**config.mk**
```make
export PLATFORM = asap7
export DESIGN_NAME = alu_pipe_flat
export DESIGN_NICKNAME = d
export VERILOG_FILES = /design/src/rtl/alu_pipe_if.sv /design/src/rtl/alu_pipe.sv /design/src/flat_wrapper.sv
export SDC_FILE = /design/constraint.sdc
export NUM_CORES = 1
export LEC_CHECK = 0
export BUFFER_PORTS_ARGS = -buffer_cell BUFx3_ASAP7_75t_R
export CORE_MARGIN = 2
export CORE_UTILIZATION = 50
export CORNER = TC
export CTS_CLUSTER_SIZE = 8
export DETAILED_ROUTE_END_ITERATION = 7
export PLACE_DENSITY = 0.72
export SYNTH_ARGS = -nofsm -noshare
export SYNTH_HDL_FRONTEND = slang
export SYNTH_SLANG_ARGS = --single-unit
```
**constraint.sdc**
```tcl
# times in ps, capacitances in fF
create_clock -name clk -period 400 [get_ports clk]
set_input_delay 20 -clock clk [delete_from_list [all_inputs] [get_ports clk]]
set_output_delay 20 -clock clk [all_outputs]
set_load 1 [all_outputs]
```
**src/rtl/alu_pipe_if.sv**
```systemverilog
// Operand/result handshake bundle for the pipelined ALU.
// Latency: none, wiring only.
// Backpressure: in_valid/in_ready on the request side, out_valid/out_ready on the result side.
interface alu_pipe_if #(
    parameter int WIDTH = 8,
    parameter int OPW   = 4
);
    logic             in_valid;
    logic             in_ready;
    logic [WIDTH-1:0] in_a;
    logic [WIDTH-1:0] in_b;
    logic [OPW-1:0]   opcode;
    logic             out_valid;
    logic             out_ready;
    logic [WIDTH-1:0] alu_out;
    logic             a_is_zero;
    logic             zero;
    logic             carry;
    logic             illegal;

    // Producer of operations and consumer of results.
    modport master (
        output in_valid, in_a, in_b, opcode, out_ready,
        input  in_ready, out_valid, alu_out, a_is_zero, zero, carry, illegal
    );

    // The ALU itself.
    modport slave (
        input  in_valid, in_a, in_b, opcode, out_ready,
        output in_ready, out_valid, alu_out, a_is_zero, zero, carry, illegal
    );
endinterface

```
**src/rtl/alu_pipe.sv**
```systemverilog
// Registered ALU with legacy opcodes 0-7, SUB/OR/shifts and a serial shift-add MUL.
// Latency: 1 edge for single-cycle ops, WIDTH+1 edges for MUL when the output is free.
// Backpressure: in_ready drops while MUL runs or while a held result is not consumed.
module alu_pipe #(
    parameter int WIDTH = 8,
    parameter int OPW   = 4
) (
    input  logic      clk,
    input  logic      rst_n,
    alu_pipe_if.slave bus
);
    localparam int CW = $clog2(WIDTH + 1);

    localparam logic [1:0] S_IDLE = 2'd0;
    localparam logic [1:0] S_MUL  = 2'd1;
    localparam logic [1:0] S_DONE = 2'd2;

    localparam logic [OPW-1:0] OP_ADD = OPW'(2);
    localparam logic [OPW-1:0] OP_AND = OPW'(3);
    localparam logic [OPW-1:0] OP_XOR = OPW'(4);
    localparam logic [OPW-1:0] OP_LDA = OPW'(5);
    localparam logic [OPW-1:0] OP_SUB = OPW'(8);
    localparam logic [OPW-1:0] OP_OR  = OPW'(9);
    localparam logic [OPW-1:0] OP_SHL = OPW'(10);
    localparam logic [OPW-1:0] OP_SHR = OPW'(11);
    localparam logic [OPW-1:0] OP_MUL = OPW'(12);
    localparam logic [OPW-1:0] OP_I13 = OPW'(13);
    localparam logic [OPW-1:0] OP_I14 = OPW'(14);
    localparam logic [OPW-1:0] OP_I15 = OPW'(15);

    logic [1:0]         state_q, state_d;
    logic [2*WIDTH-1:0] mcand_q, mcand_d;
    logic [WIDTH-1:0]   mplier_q, mplier_d;
    logic [2*WIDTH-1:0] prod_q, prod_d;
    logic [CW-1:0]      cnt_q, cnt_d;
    logic               mul_az_q, mul_az_d;
    logic               out_valid_q, out_valid_d;
    logic [WIDTH-1:0]   alu_out_q, alu_out_d;
    logic               az_q, az_d;
    logic               zero_q, zero_d;
    logic               carry_q, carry_d;
    logic               illegal_q, illegal_d;

    logic               out_free, in_ready, in_fire;
    logic [WIDTH:0]     sum, diff;
    logic [WIDTH-1:0]   op_res;
    logic               op_c, op_il;
    logic               wr;
    logic [WIDTH-1:0]   wr_res;
    logic               wr_c, wr_az, wr_il;

    // The output slot is free when empty or being drained this edge.
    assign out_free = !out_valid_q || bus.out_ready;
    assign in_ready = (state_q == S_IDLE) && out_free;
    assign in_fire  = bus.in_valid && in_ready;
    assign sum      = {1'b0, bus.in_a} + {1'b0, bus.in_b};
    assign diff     = {1'b0, bus.in_a} - {1'b0, bus.in_b};

    // Single-cycle result and carry for the presented opcode.
    always_comb begin
        op_res = bus.in_a;
        op_c   = 1'b0;
        op_il  = 1'b0;
        case (bus.opcode)
            OP_ADD: begin op_res = sum[WIDTH-1:0];  op_c = sum[WIDTH];  end
            OP_AND: op_res = bus.in_a & bus.in_b;
            OP_XOR: op_res = bus.in_a ^ bus.in_b;
            OP_LDA: op_res = bus.in_b;
            OP_SUB: begin op_res = diff[WIDTH-1:0]; op_c = diff[WIDTH]; end
            OP_OR:  op_res = bus.in_a | bus.in_b;
            OP_SHL: begin op_res = bus.in_a << 1;   op_c = bus.in_a[WIDTH-1]; end
            OP_SHR: begin op_res = bus.in_a >> 1;   op_c = bus.in_a[0];       end
            OP_I13, OP_I14, OP_I15: op_il = 1'b1;
            default: op_res = bus.in_a;
        endcase
    end

    // Sequencer: accept, run the serial multiplier, and load the result registers.
    always_comb begin
        state_d     = state_q;
        mcand_d     = mcand_q;
        mplier_d    = mplier_q;
        prod_d      = prod_q;
        cnt_d       = cnt_q;
        mul_az_d    = mul_az_q;
        out_valid_d = bus.out_ready ? 1'b0 : out_valid_q;
        alu_out_d   = alu_out_q;
        az_d        = az_q;
        zero_d      = zero_q;
        carry_d     = carry_q;
        illegal_d   = illegal_q;
        wr          = 1'b0;
        wr_res      = op_res;
        wr_c        = op_c;
        wr_az       = (bus.in_a == '0);
        wr_il       = op_il;
        case (state_q)
            S_IDLE: begin
                if (in_fire) begin
                    if (bus.opcode == OP_MUL) begin
                        mcand_d  = {{WIDTH{1'b0}}, bus.in_a};
                        mplier_d = bus.in_b;
                        prod_d   = '0;
                        cnt_d    = CW'(WIDTH);
                        mul_az_d = (bus.in_a == '0);
                        state_d  = S_MUL;
                    end else begin
                        wr = 1'b1;
                    end
                end
            end
            S_MUL: begin
                if (mplier_q[0]) prod_d = prod_q + mcand_q;
                mcand_d  = mcand_q << 1;
                mplier_d = mplier_q >> 1;
                cnt_d    = cnt_q - CW'(1);
                if (cnt_q == CW'(1)) state_d = S_DONE;
            end
            S_DONE: begin
                if (out_free) begin
                    wr      = 1'b1;
                    wr_res  = prod_q[WIDTH-1:0];
                    wr_c    = |prod_q[2*WIDTH-1:WIDTH];
                    wr_az   = mul_az_q;
                    wr_il   = 1'b0;
                    state_d = S_IDLE;
                end
            end
            default: state_d = S_IDLE;
        endcase
        // A new result wins over the drain of the previous one.
        if (wr) begin
            out_valid_d = 1'b1;
            alu_out_d   = wr_res;
            zero_d      = (wr_res == '0);
            carry_d     = wr_c;
            az_d        = wr_az;
            illegal_d   = wr_il;
        end
    end

    // State and result registers; reset aborts any multiply in flight.
    always_ff @(posedge clk or negedge rst_n) begin
        if (!rst_n) begin
            state_q     <= S_IDLE;
            mcand_q     <= '0;
            mplier_q    <= '0;
            prod_q      <= '0;
            cnt_q       <= '0;
            mul_az_q    <= 1'b0;
            out_valid_q <= 1'b0;
            alu_out_q   <= '0;
            az_q        <= 1'b0;
            zero_q      <= 1'b0;
            carry_q     <= 1'b0;
            illegal_q   <= 1'b0;
        end else begin
            state_q     <= state_d;
            mcand_q     <= mcand_d;
            mplier_q    <= mplier_d;
            prod_q      <= prod_d;
            cnt_q       <= cnt_d;
            mul_az_q    <= mul_az_d;
            out_valid_q <= out_valid_d;
            alu_out_q   <= alu_out_d;
            az_q        <= az_d;
            zero_q      <= zero_d;
            carry_q     <= carry_d;
            illegal_q   <= illegal_d;
        end
    end

    assign bus.in_ready  = in_ready;
    assign bus.out_valid = out_valid_q;
    assign bus.alu_out   = alu_out_q;
    assign bus.a_is_zero = az_q;
    assign bus.zero      = zero_q;
    assign bus.carry     = carry_q;
    assign bus.illegal   = illegal_q;
endmodule

```
**src/flat_wrapper.sv**
```systemverilog
// flat-port wrapper written by rule: the top's interface ports become plain ports
module alu_pipe_flat 
#(
    parameter int WIDTH = 8,
    parameter int OPW   = 4
)
  (clk, rst_n, bus_in_valid, bus_in_a, bus_in_b, bus_opcode, bus_out_ready, bus_in_ready, bus_out_valid, bus_alu_out, bus_a_is_zero, bus_zero, bus_carry, bus_illegal);
  alu_pipe_if #(.WIDTH(WIDTH), .OPW(OPW)) bus_i ();
  input  logic clk;
  input  logic rst_n;
  input wire logic [$bits(bus_i.in_valid)-1:0] bus_in_valid;
  input wire logic [$bits(bus_i.in_a)-1:0] bus_in_a;
  input wire logic [$bits(bus_i.in_b)-1:0] bus_in_b;
  input wire logic [$bits(bus_i.opcode)-1:0] bus_opcode;
  input wire logic [$bits(bus_i.out_ready)-1:0] bus_out_ready;
  output wire logic [$bits(bus_i.in_ready)-1:0] bus_in_ready;
  output wire logic [$bits(bus_i.out_valid)-1:0] bus_out_valid;
  output wire logic [$bits(bus_i.alu_out)-1:0] bus_alu_out;
  output wire logic [$bits(bus_i.a_is_zero)-1:0] bus_a_is_zero;
  output wire logic [$bits(bus_i.zero)-1:0] bus_zero;
  output wire logic [$bits(bus_i.carry)-1:0] bus_carry;
  output wire logic [$bits(bus_i.illegal)-1:0] bus_illegal;
  assign bus_i.in_valid = bus_in_valid;
  assign bus_i.in_a = bus_in_a;
  assign bus_i.in_b = bus_in_b;
  assign bus_i.opcode = bus_opcode;
  assign bus_i.out_ready = bus_out_ready;
  assign bus_in_ready = bus_i.in_ready;
  assign bus_out_valid = bus_i.out_valid;
  assign bus_alu_out = bus_i.alu_out;
  assign bus_a_is_zero = bus_i.a_is_zero;
  assign bus_zero = bus_i.zero;
  assign bus_carry = bus_i.carry;
  assign bus_illegal = bus_i.illegal;
  alu_pipe #(.WIDTH(WIDTH), .OPW(OPW)) u_core (.clk(clk), .rst_n(rst_n), .bus(bus_i));
endmodule
```
Word-level counts from Yosys, hierarchy flattened
Index checks and enable logic that the tools add are counted.

Register bits: 60. Output and inout bits: 14.

Add/sub/neg operators: 4. Equality and inequality tests: 20. Mux-type cells: 35. Bitwise operators: 3. Reduce and logical (&&, ||, !) cells: 15.

Operators with widths (count): 2-to-1 mux 16 bit (5); one-hot mux 16 bit (2 select lines) (2); one-hot mux 8 bit (8 select lines) (1); == test 4 bit (second input constant) (8); 2-to-1 mux 8 bit (4); adder 16 bit (1); logical NOT 8 bit (2); one-hot mux 8 bit (2 select lines) (1); 2-to-1 mux 1 bit (12); adder 8 x 8 -> 9 bit (1); subtractor 8 x 8 -> 9 bit (1); bitwise AND 8 bit (1); == test 4 x 2 -> 1 bit (second input constant) (2); == test 4 x 3 -> 1 bit (second input constant) (2); 2-to-1 mux 2 bit (4); 2-to-1 mux 4 bit (2); != test 2 x 1 -> 1 bit (second input constant) (4); bitwise OR 8 bit (1); one-hot mux 4 bit (2 select lines) (1); AND reduction 4 bit (2); OR reduction 8 bit (1); XOR 8 bit (1); one-hot mux 2 bit (3 select lines) (1); AND reduction 3 bit (2); other kinds (13) (15).

Depth between registers and ports, before layout
Gate-level depths: netlist of run 1.

Depth after elaboration: 7. Mapped depth: 16. Gate-level depth less buffers: 15.

Worst setup path after synthesis of run 1
OpenSTA, ideal clock, no wires.

Path type: input to register. Start: input bus_in_a[0]. End: register u_core.zero_q (netlist: u_core.bus.zero). Data arrival time: 417.0 ps. Required time: 391.3 ps. Path slack: -25.7 ps. Cell stages on the path: 16. Path buffers: 1. Cells stage by stage: BUFx2 > INVx1 > AO31x2 > AO31x2 > MAJx2 > AOI21x1 > MAJx2 > MAJx2 > FAx1 > OA21x2 > OR3x1 > AND3x1 > OA221x2 > OA22x2 > AND3x1 > AO32x1.

Longest elaborated chain between the ends: 5.

Ends and longest elaborated chain: from (decl) (line flat_wrapper.sv:12) `input wire logic [$bits(bus_i.in_a)-1:0] bus_in_a;`; subtractor 8 x 8 -> 9 bit, or another cell as far along (line alu_pipe.sv:57) `assign diff = {1'b0, bus.in_a} - {1'b0, bus.in_b};`; one-hot mux 8 bit (8 select lines) (*) (line alu_pipe.sv:64) `case (bus.opcode)`; 2-to-1 mux 8 bit (line alu_pipe.sv:120) `if (out_free) begin`; 2-to-1 mux 8 bit (*) (line alu_pipe.sv:97) `case (state_q)`; logical NOT 8 bit (*) (line alu_pipe.sv:135) `zero_d = (wr_res == '0);`; to (signal assigned) (line alu_pipe.sv:167) `zero_q <= zero_d;`; to (decl) (line alu_pipe.sv:40) `logic zero_q, zero_d;`.

Mark *: on every way between the ends. The rest lies on a longest branch, timed or not. A chain may end at the register's enable or synchronous reset.

Worst setup path in the final report of run 1
Start: register u_core.prod_q[1]. End: register u_core.prod_q[14].

Longest elaborated chain between the ends: 3.

Ends and longest elaborated chain: from (decl) (line alu_pipe.sv:34) `logic [2*WIDTH-1:0] prod_q, prod_d;`; from (signal assigned) (line alu_pipe.sv:161) `prod_q <= prod_d;`; adder 16 bit (line alu_pipe.sv:113) `if (mplier_q[0]) prod_d = prod_q + mcand_q;`; 2-to-1 mux 16 bit (line alu_pipe.sv:113); one-hot mux 16 bit (2 select lines) (line alu_pipe.sv:97).

Every way passes these cells. The select of a mux whose other input is x is not followed.

==> results of run 1 <==
-- stage by stage --
step	power [µW]	hold WS, ps
global route	1400	0.245
floorplan	1080	-1.16
finish	1350	-3.28
CTS	1350	0.0950
detailed placement	1210	56.4
global placement	1200	55.8
-- cells in the final DEF (no fill, tap or decap), types with 2 or more instances in the layout --
| master | n |
|---|---|
| AND3x1 | 17 |
| AO32x1 | 9 |
| AO31x2 | 3 |
| BUFx4 | 9 |
| AO22x1 | 5 |
| AOI21x1 | 26 |
| DFFASRHQNx1 | 60 |
| NAND3x1 | 3 |
| OR5x1 | 2 |
| OR3x1 | 21 |
| AND4x1 | 13 |
| OA211x2 | 21 |
| INVx1 | 50 |
| NAND2x1 | 31 |
| OR4x1 | 3 |
| AOI211x1 | 4 |
| OA31x2 | 2 |
| MAJx2 | 25 |
| BUFx10 | 2 |
| FAx1 | 5 |
| INVx3 | 3 |
| OAI21x1 | 21 |
| OR2x2 | 15 |
| XNOR2x2 | 25 |
| OA21x2 | 30 |
| INVx5 | 3 |
| XOR2x2 | 13 |
| INVx2 | 2 |
| OAI22x1 | 11 |
| INVx6 | 2 |
| AOI22x1 | 2 |
| AND2x2 | 24 |
| BUFx3 | 87 |
| BUFx2 | 4 |
| OA22x2 | 3 |
| AO222x2 | 2 |
| AO221x1 | 15 |
| AO21x1 | 42 |
| TIEHIx1 | 60 |
| NOR2x1 | 11 |
-- sequential cells by signal (all words and copies together) (netlist names) --
| signal | flops |
|---|---|
| u_core.bus.illegal | 1 |
| u_core.bus.carry | 1 |
| u_core.cnt_q | 4 |
| u_core.mcand_q | 16 |
| u_core.bus.a_is_zero | 1 |
| u_core.bus.alu_out | 8 |
| u_core.prod_q | 16 |
| u_core.state_q | 2 |
| u_core.bus.out_valid | 1 |
| u_core.mul_az_q | 1 |
| u_core.bus.zero | 1 |
| u_core.mplier_q | 8 |
-- worst reg2reg max path, delay by kind of cell (launching register included) --
family	cells	stage delay, ps
buffers and inverters	1	26
AOI/OAI and AO/OA	6	148
adders and majority gates	3	100
DFF	1	71
xor gates and xnor gates	1	30
-- cell type report --
class,count,area [µm²]
sequential,60,22.7
multi-input combinational,411,47.4
clock buffer,11,1.33
inverter,55,2.55
tie,60,2.62
fill,802,61.9
timing repair buffer,91,7.90
clock inverter,5,0.510
tap,90,2.62
-- routing by layer --
layer | global-route usage, % | wire length [µm]
M2 | 17.4 | 597
M3 | 16.5 | 906
M4 | 2.50 | 194
M5 | 1.75 | 49
M6 | 0 | 0
M7 | 0 | 0
-- worst max path at each step --
stage                                    endpoint                          from  slack, ps  cells after the start
floorplan             u_core.bus.zero$_DFFE_PN0P_                   bus_in_a[0]        0.1                     16
global placement      u_core.bus.zero$_DFFE_PN0P_                   bus_in_a[0]         -7                     16
detailed placement    u_core.bus.zero$_DFFE_PN0P_                   bus_in_a[1]        -10                     16
CTS                 u_core.prod_q[14]$_DFFE_PN0P_  u_core.prod_q[0]$_DFFE_PN0P_          8                     11
global route        u_core.prod_q[14]$_DFFE_PN0P_  u_core.prod_q[0]$_DFFE_PN0P_          1                     11
finish              u_core.prod_q[14]$_DFFE_PN0P_  u_core.prod_q[1]$_DFFE_PN0P_          8                     11
-- report_power, final --
| part | switching [µW] | internal [µW] |
|---|---|---|
| sequential | 92.4 | 285 |
| clock | 76.4 | 68.8 |
| combinational | 391 | 440 |
| total | 560 | 793 |
-- cells by family after synthesis --
| kind of cell | share of synthesized area (%) |
|---|---|
| flip-flops | 29.7 |
| adder cells (fa/ha/maj) | 5.63 |
| AO/OA/AOI/OAI | 31.1 |
| XOR/XNOR | 8.20 |
| other | 0.0572 |
| buffers and inverters | 8.30 |
| AND/OR/NAND/NOR | 17.0 |
==> out/qor.yml, run 1 <==
n_antenna_cell: 0
slowest_delay_ps: 71
arrival_ps: 438
r2r-start: "u_core.prod_q[1]$_DFFE_PN0P_"
worst_r2r_endpoint: "u_core.prod_q[14]$_DFFE_PN0P_"
hpwl_mm: 1.34
avgSynthCellArea_um2: 0.132
grt_start_max_net_pins: 61
routabilityCongestion: 0.596
cts_setup_buffers: 0
viasPerCell: 7.72
drive_above_1_share_pct: 40.3
hold_path.class: "in2async"
syn_area_um2: 76.5
fin_ws_ps: 7.73
violations: "negative hold slack"
finalSetupTns_ps: 0
overflow: 0
nNetsFinal: 717
routed_wl_mm: 1.75
critPathMaxFanout: 4
io_buffers: 37
post_drt_wl_per_cell_um: 2.23
yosysSeqAreaShare_pct: 29.7
first_global_vias: 5395
vias: 6045
grt_first_pass_wirelength_mm: 2.77
clock-sinks: 60
critPathSlowestCell: "DFFASRHQNx1"
clockBufferDepth: 2
clk_latency_ps: 64
synthFlopType: "DFFASRHQNx1"
drc: 0
r2r_slack_ps: 8
yosys_register_bits: 60
rsz0062_at_grt: "false"
critical_path_class: "reg2reg"
post-route-period-util_pct: 98.1
synth_cell_types: 43
cts_tree: "done"
start_kind: "flip-flop"
grt_usage_pct: 7.90
first_pass_iters: 4
critPathCaptureType: "flip-flop"
hold_violations: 4
synth_most_common_cell: "DFFASRHQNx1"
start_util_pct: 51.1
crit_family: "compound AO/OA/AOI/OAI gates"
postPlaceCellArea_um2: 85.5
synth_top_cell_area_share_pct: 29.7
fin_util_pct: 58.6
antenna_left: 0
ios: 38
yosys-top-cells-count: "DFFASRHQNx1 (60), INVx1 (54), BUFx2 (48), AO21x1 (42), NAND2x1 (31)"
core-area_um2: 150
final_max_slew_viol_count: 0
vdd_drop_max_mv: 4.90
reg2reg_depth: 11
cp.required_ps: 445
whs_ps: -3.28
drv_cap: 0
core.rowCount: 45
cp_num_buf_inv: 1
place_ws_ps: -10.1
outcome: "finished with violations"
fmax_ghz: 2.55
ys_top_cells_by_area: "DFFASRHQNx1 (30%), XNOR2x2 (5.2%), AO21x1 (4.8%)"
synth_area_leader_cell: "DFFASRHQNx1"
finalInstanceArea_um2: 87.7
finalNonFillerCells: 783
die_area_um2: 268
crit_chain: "INVx1 -> FAx1 -> MAJx2 -> MAJx2 -> OA31x2 -> OA21x2 -> OA211x2 -> OA21x2 -> XOR2x2 -> OA21x2 -> OAI21x1"
ctsResizeCount: 0
syn_inst: 579
area_growth_pct: 14.7
clk_transition_reported_paths_ps: 24
die_h_um: 16.4
yosys_warnings: 1
worstMarginPinSlew_ps: 186
cts_buffers: 9
finalSetupViolCount: 0
async_reset_ff_share_pct: 100
dp.cells: 763
cts.htree.levels: 3
dieWidth_um: 16.4
power.density_mw_per_mm2: 15400
slew_headroom_pct: 41.9
leakage_uw: 0.0628
hold_buffers: 4
drt-initial-drc-count: 164
clock_skew_ps: 4.61
min_period_ps: 392
cts_root_buf: "BUFx4"
crit_path_frequent_cell: "OA21x2"
No activity file was read; power rests on OpenSTA's default activity.
==> inputs of run 2 (changes only) <==
--- a/config.mk
+++ b/config.mk
@@ -6,6 +6,7 @@
 export NUM_CORES = 1
 export LEC_CHECK = 0
 export BUFFER_PORTS_ARGS = -buffer_cell BUFx3_ASAP7_75t_R
+export CORE_ASPECT_RATIO = 1.5
 export CORE_MARGIN = 2
 export CORE_UTILIZATION = 50
 export CORNER = TC
==> run 2 against run 1 <==
Highest routed layer unchanged. The run now ends clean. Largest cell class unchanged. Via count decreased by 2.4%. Sequential power about the same. Largest power group unchanged. Power is 1.8% higher. Routed wire length grew 2.5%. Hold slack gained 5.7 ps.
==> out/qor.yml, run 2 (same netlist as run 1, synthesis figures left out) <==
outcome: "finished clean"
clk_transition_reported_paths_ps: 21  # -3 ps
min_period_ps: 390  # -1.95 ps
r2r-start: "u_core.mcand_q[0]$_DFFE_PN0P_"
drc: 0  # unchanged
fin_ws_ps: 9.68  # +1.95 ps
place_ws_ps: -18.2  # -8.13 ps
final_common_cell: "BUFx3"
die_area_um2: 270  # +0.76%
hpwl_mm: 1.43  # +7.0%
worst_r2r_endpoint: "u_core.prod_q[14]$_DFFE_PN0P_"
viasPerCell: 7.27  # -5.8%
crit_chain: "NOR2x1 -> FAx1 -> MAJx2 -> MAJx2 -> OA31x2 -> OA21x2 -> OA211x2 -> OA21x2 -> XOR2x2 -> OA21x2 -> OAI21x1"
cp_num_buf_inv: 0  # -1
drv_cap: 0  # unchanged
critical_path_class: "reg2reg"
n_antenna_cell: 0  # unchanged
slew_headroom_pct: 32.1  # -9.7 points
vias: 5897  # -2.4%
total_power_uw: 1380  # +1.8%
ios: 38  # unchanged
clock_skew_ps: 3.90  # -0.712 ps
area_growth_pct: 16.6
grt_start_max_net_pins: 61  # unchanged
io_buffers: 37  # unchanged
antenna_left: 0  # unchanged
cts_buffers: 9  # unchanged
nNetsFinal: 725  # +1.1%
cts.htree.levels: 3  # unchanged
cts_tree: "done"
final_max_slew_viol_count: 0  # unchanged
cp.required_ps: 442  # -4 ps
crit_path_frequent_cell: "OA21x2"
final_cell_mix: "BUFx3 (95), DFFASRHQNx1 (60), TIEHIx1 (60)"
clock-sinks: 60  # unchanged
overflow: 0  # unchanged
first_pass_iters: 4  # unchanged
reg2reg_depth: 11  # unchanged
hold_start: "bus_in_a[2]"
start_kind: "flip-flop"
hold_violations: 0  # -4
leakage_uw: 0.0642  # +2.2%
core-area_um2: 149  # -0.29%
clk_latency_ps: 61  # -3 ps
arrival_ps: 432  # -6 ps
grt_first_pass_wirelength_mm: 2.84  # +2.6%
hold_path_depth: 4
crit_cells: 11  # unchanged
critPathSlowestCell: "DFFASRHQNx1"
post-route-period-util_pct: 97.6  # -0.49 points
drt-initial-drc-count: 233  # +42%
worstMarginPinSlew_ps: 217  # +31.2 ps
core.rowCount: 55  # +22%
critPathCaptureType: "flip-flop"
power.density_mw_per_mm2: 15500  # +0.14%
whs_ps: 2.44  # +5.73 ps
first_global_vias: 5578  # +3.4%
dieWidth_um: 14.1  # -14%
routed_wl_mm: 1.79  # +2.5%
hold_path_end: "u_core.mcand_q[2]$_DFFE_PN0P_"
cts_root_buf: "BUFx4"
hold_path.class: "in2reg"
finalSetupTns_ps: 0  # unchanged
fillerInstances: 800  # -0.25%
critPathMaxFanout: 5  # +1
slowest_delay_ps: 77  # +6 ps
finalSetupViolCount: 0  # unchanged
clockBufferDepth: 2  # unchanged
top_regs: "u_core.mcand_q: 16 flops, u_core.prod_q: 16 flops"
r2r_slack_ps: 10  # +2 ps
fmax_ghz: 2.56  # +0.50%
die_h_um: 19.1  # +17%
grt_usage_pct: 8.04  # +0.14 points
post_drt_wl_per_cell_um: 2.21  # -1.0%
vdd_drop_max_mv: 7.21  # +47%
crit_family: "compound AO/OA/AOI/OAI gates"
routabilityCongestion: 0.564  # -5.4%
start_util_pct: 51.3  # +0.15 points
drive_above_1_share_pct: 41.1  # +0.82 points
## run 2: final cells by class
class | instances | area (µm²) | area share, %
timing repair buffer | 99 | 8.60 | 9.65
tap | 110 | 3.21 | 3.60
clock buffer | 14 | 1.82 | 2.05
clock inverter | 2 | 0.160 | 0.180
sequential | 60 | 22.7 | 25.5
tie | 60 | 2.62 | 2.95
multi-input combinational | 411 | 47.4 | 53.2
inverter | 55 | 2.57 | 2.88
## run 2: worst max-delay path by stage
stage                                    endpoint                     startpoint  slack (ps)
floorplan             u_core.bus.zero$_DFFE_PN0P_                    bus_in_a[0]         0.1
global route        u_core.prod_q[14]$_DFFE_PN0P_  u_core.mcand_q[0]$_DFFE_PN0P_          -1
finish              u_core.prod_q[14]$_DFFE_PN0P_  u_core.mcand_q[0]$_DFFE_PN0P_          10
global placement      u_core.bus.zero$_DFFE_PN0P_                    bus_in_a[1]         -15
CTS                 u_core.prod_q[15]$_DFFE_PN0P_   u_core.prod_q[2]$_DFFE_PN0P_           4
detailed placement    u_core.bus.zero$_DFFE_PN0P_                    bus_in_a[1]         -18
## run 2: through the flow
stage	std cells	util, %	cell area (µm²)
floorplan	638	-	79.7
global placement	785	57.9	86.3
detailed placement	785	57.9	86.3
CTS	804	59.3	88.5
global route	811	59.7	89.1
finish	811	59.7	89.1
## run 2: worst register-to-register path: stages, from the launching register on
cell	delay, ps
DFFASRHQNx1	77
NOR2x1	24
FAx1	26
MAJx2	34
MAJx2	31
OA31x2	28
OA21x2	26
OA211x2	31
OA21x2	26
XOR2x2	30
OA21x2	26
OAI21x1	12
## run 2: routing by layer
| metal | global-route usage [%] | share of wire [%] | wire (µm) | up-vias |
|---|---|---|---|---|
| M7 | 0 | 0 | 0 | - |
| M6 | 0 | 0 | 0 | 0 |
| M5 | 2.36 | 3.8 | 68 | 0 |
| M4 | 1.46 | 7.3 | 130 | 59 |
| M3 | 19.2 | 57 | 1030 | 335 |
| M2 | 15.3 | 31 | 563 | 3290 |
| M1 | - | - | - | 2213 |
## run 2: power breakdown
group	leakage (µW)	switching, µW	internal, µW
combinational	0.0514	396	451
sequential	0.0104	94.5	285
clock	0.00252	65.3	86.0
total	0.0642	556	822
## run 2: what timing repair did
action,4_1_cts,5_1_grt
resized for setup,0,1
setup endpoints to repair,0,2
hold buffers,3,1
setup buffers,0,6
endpoints found under the hold margin,62,1
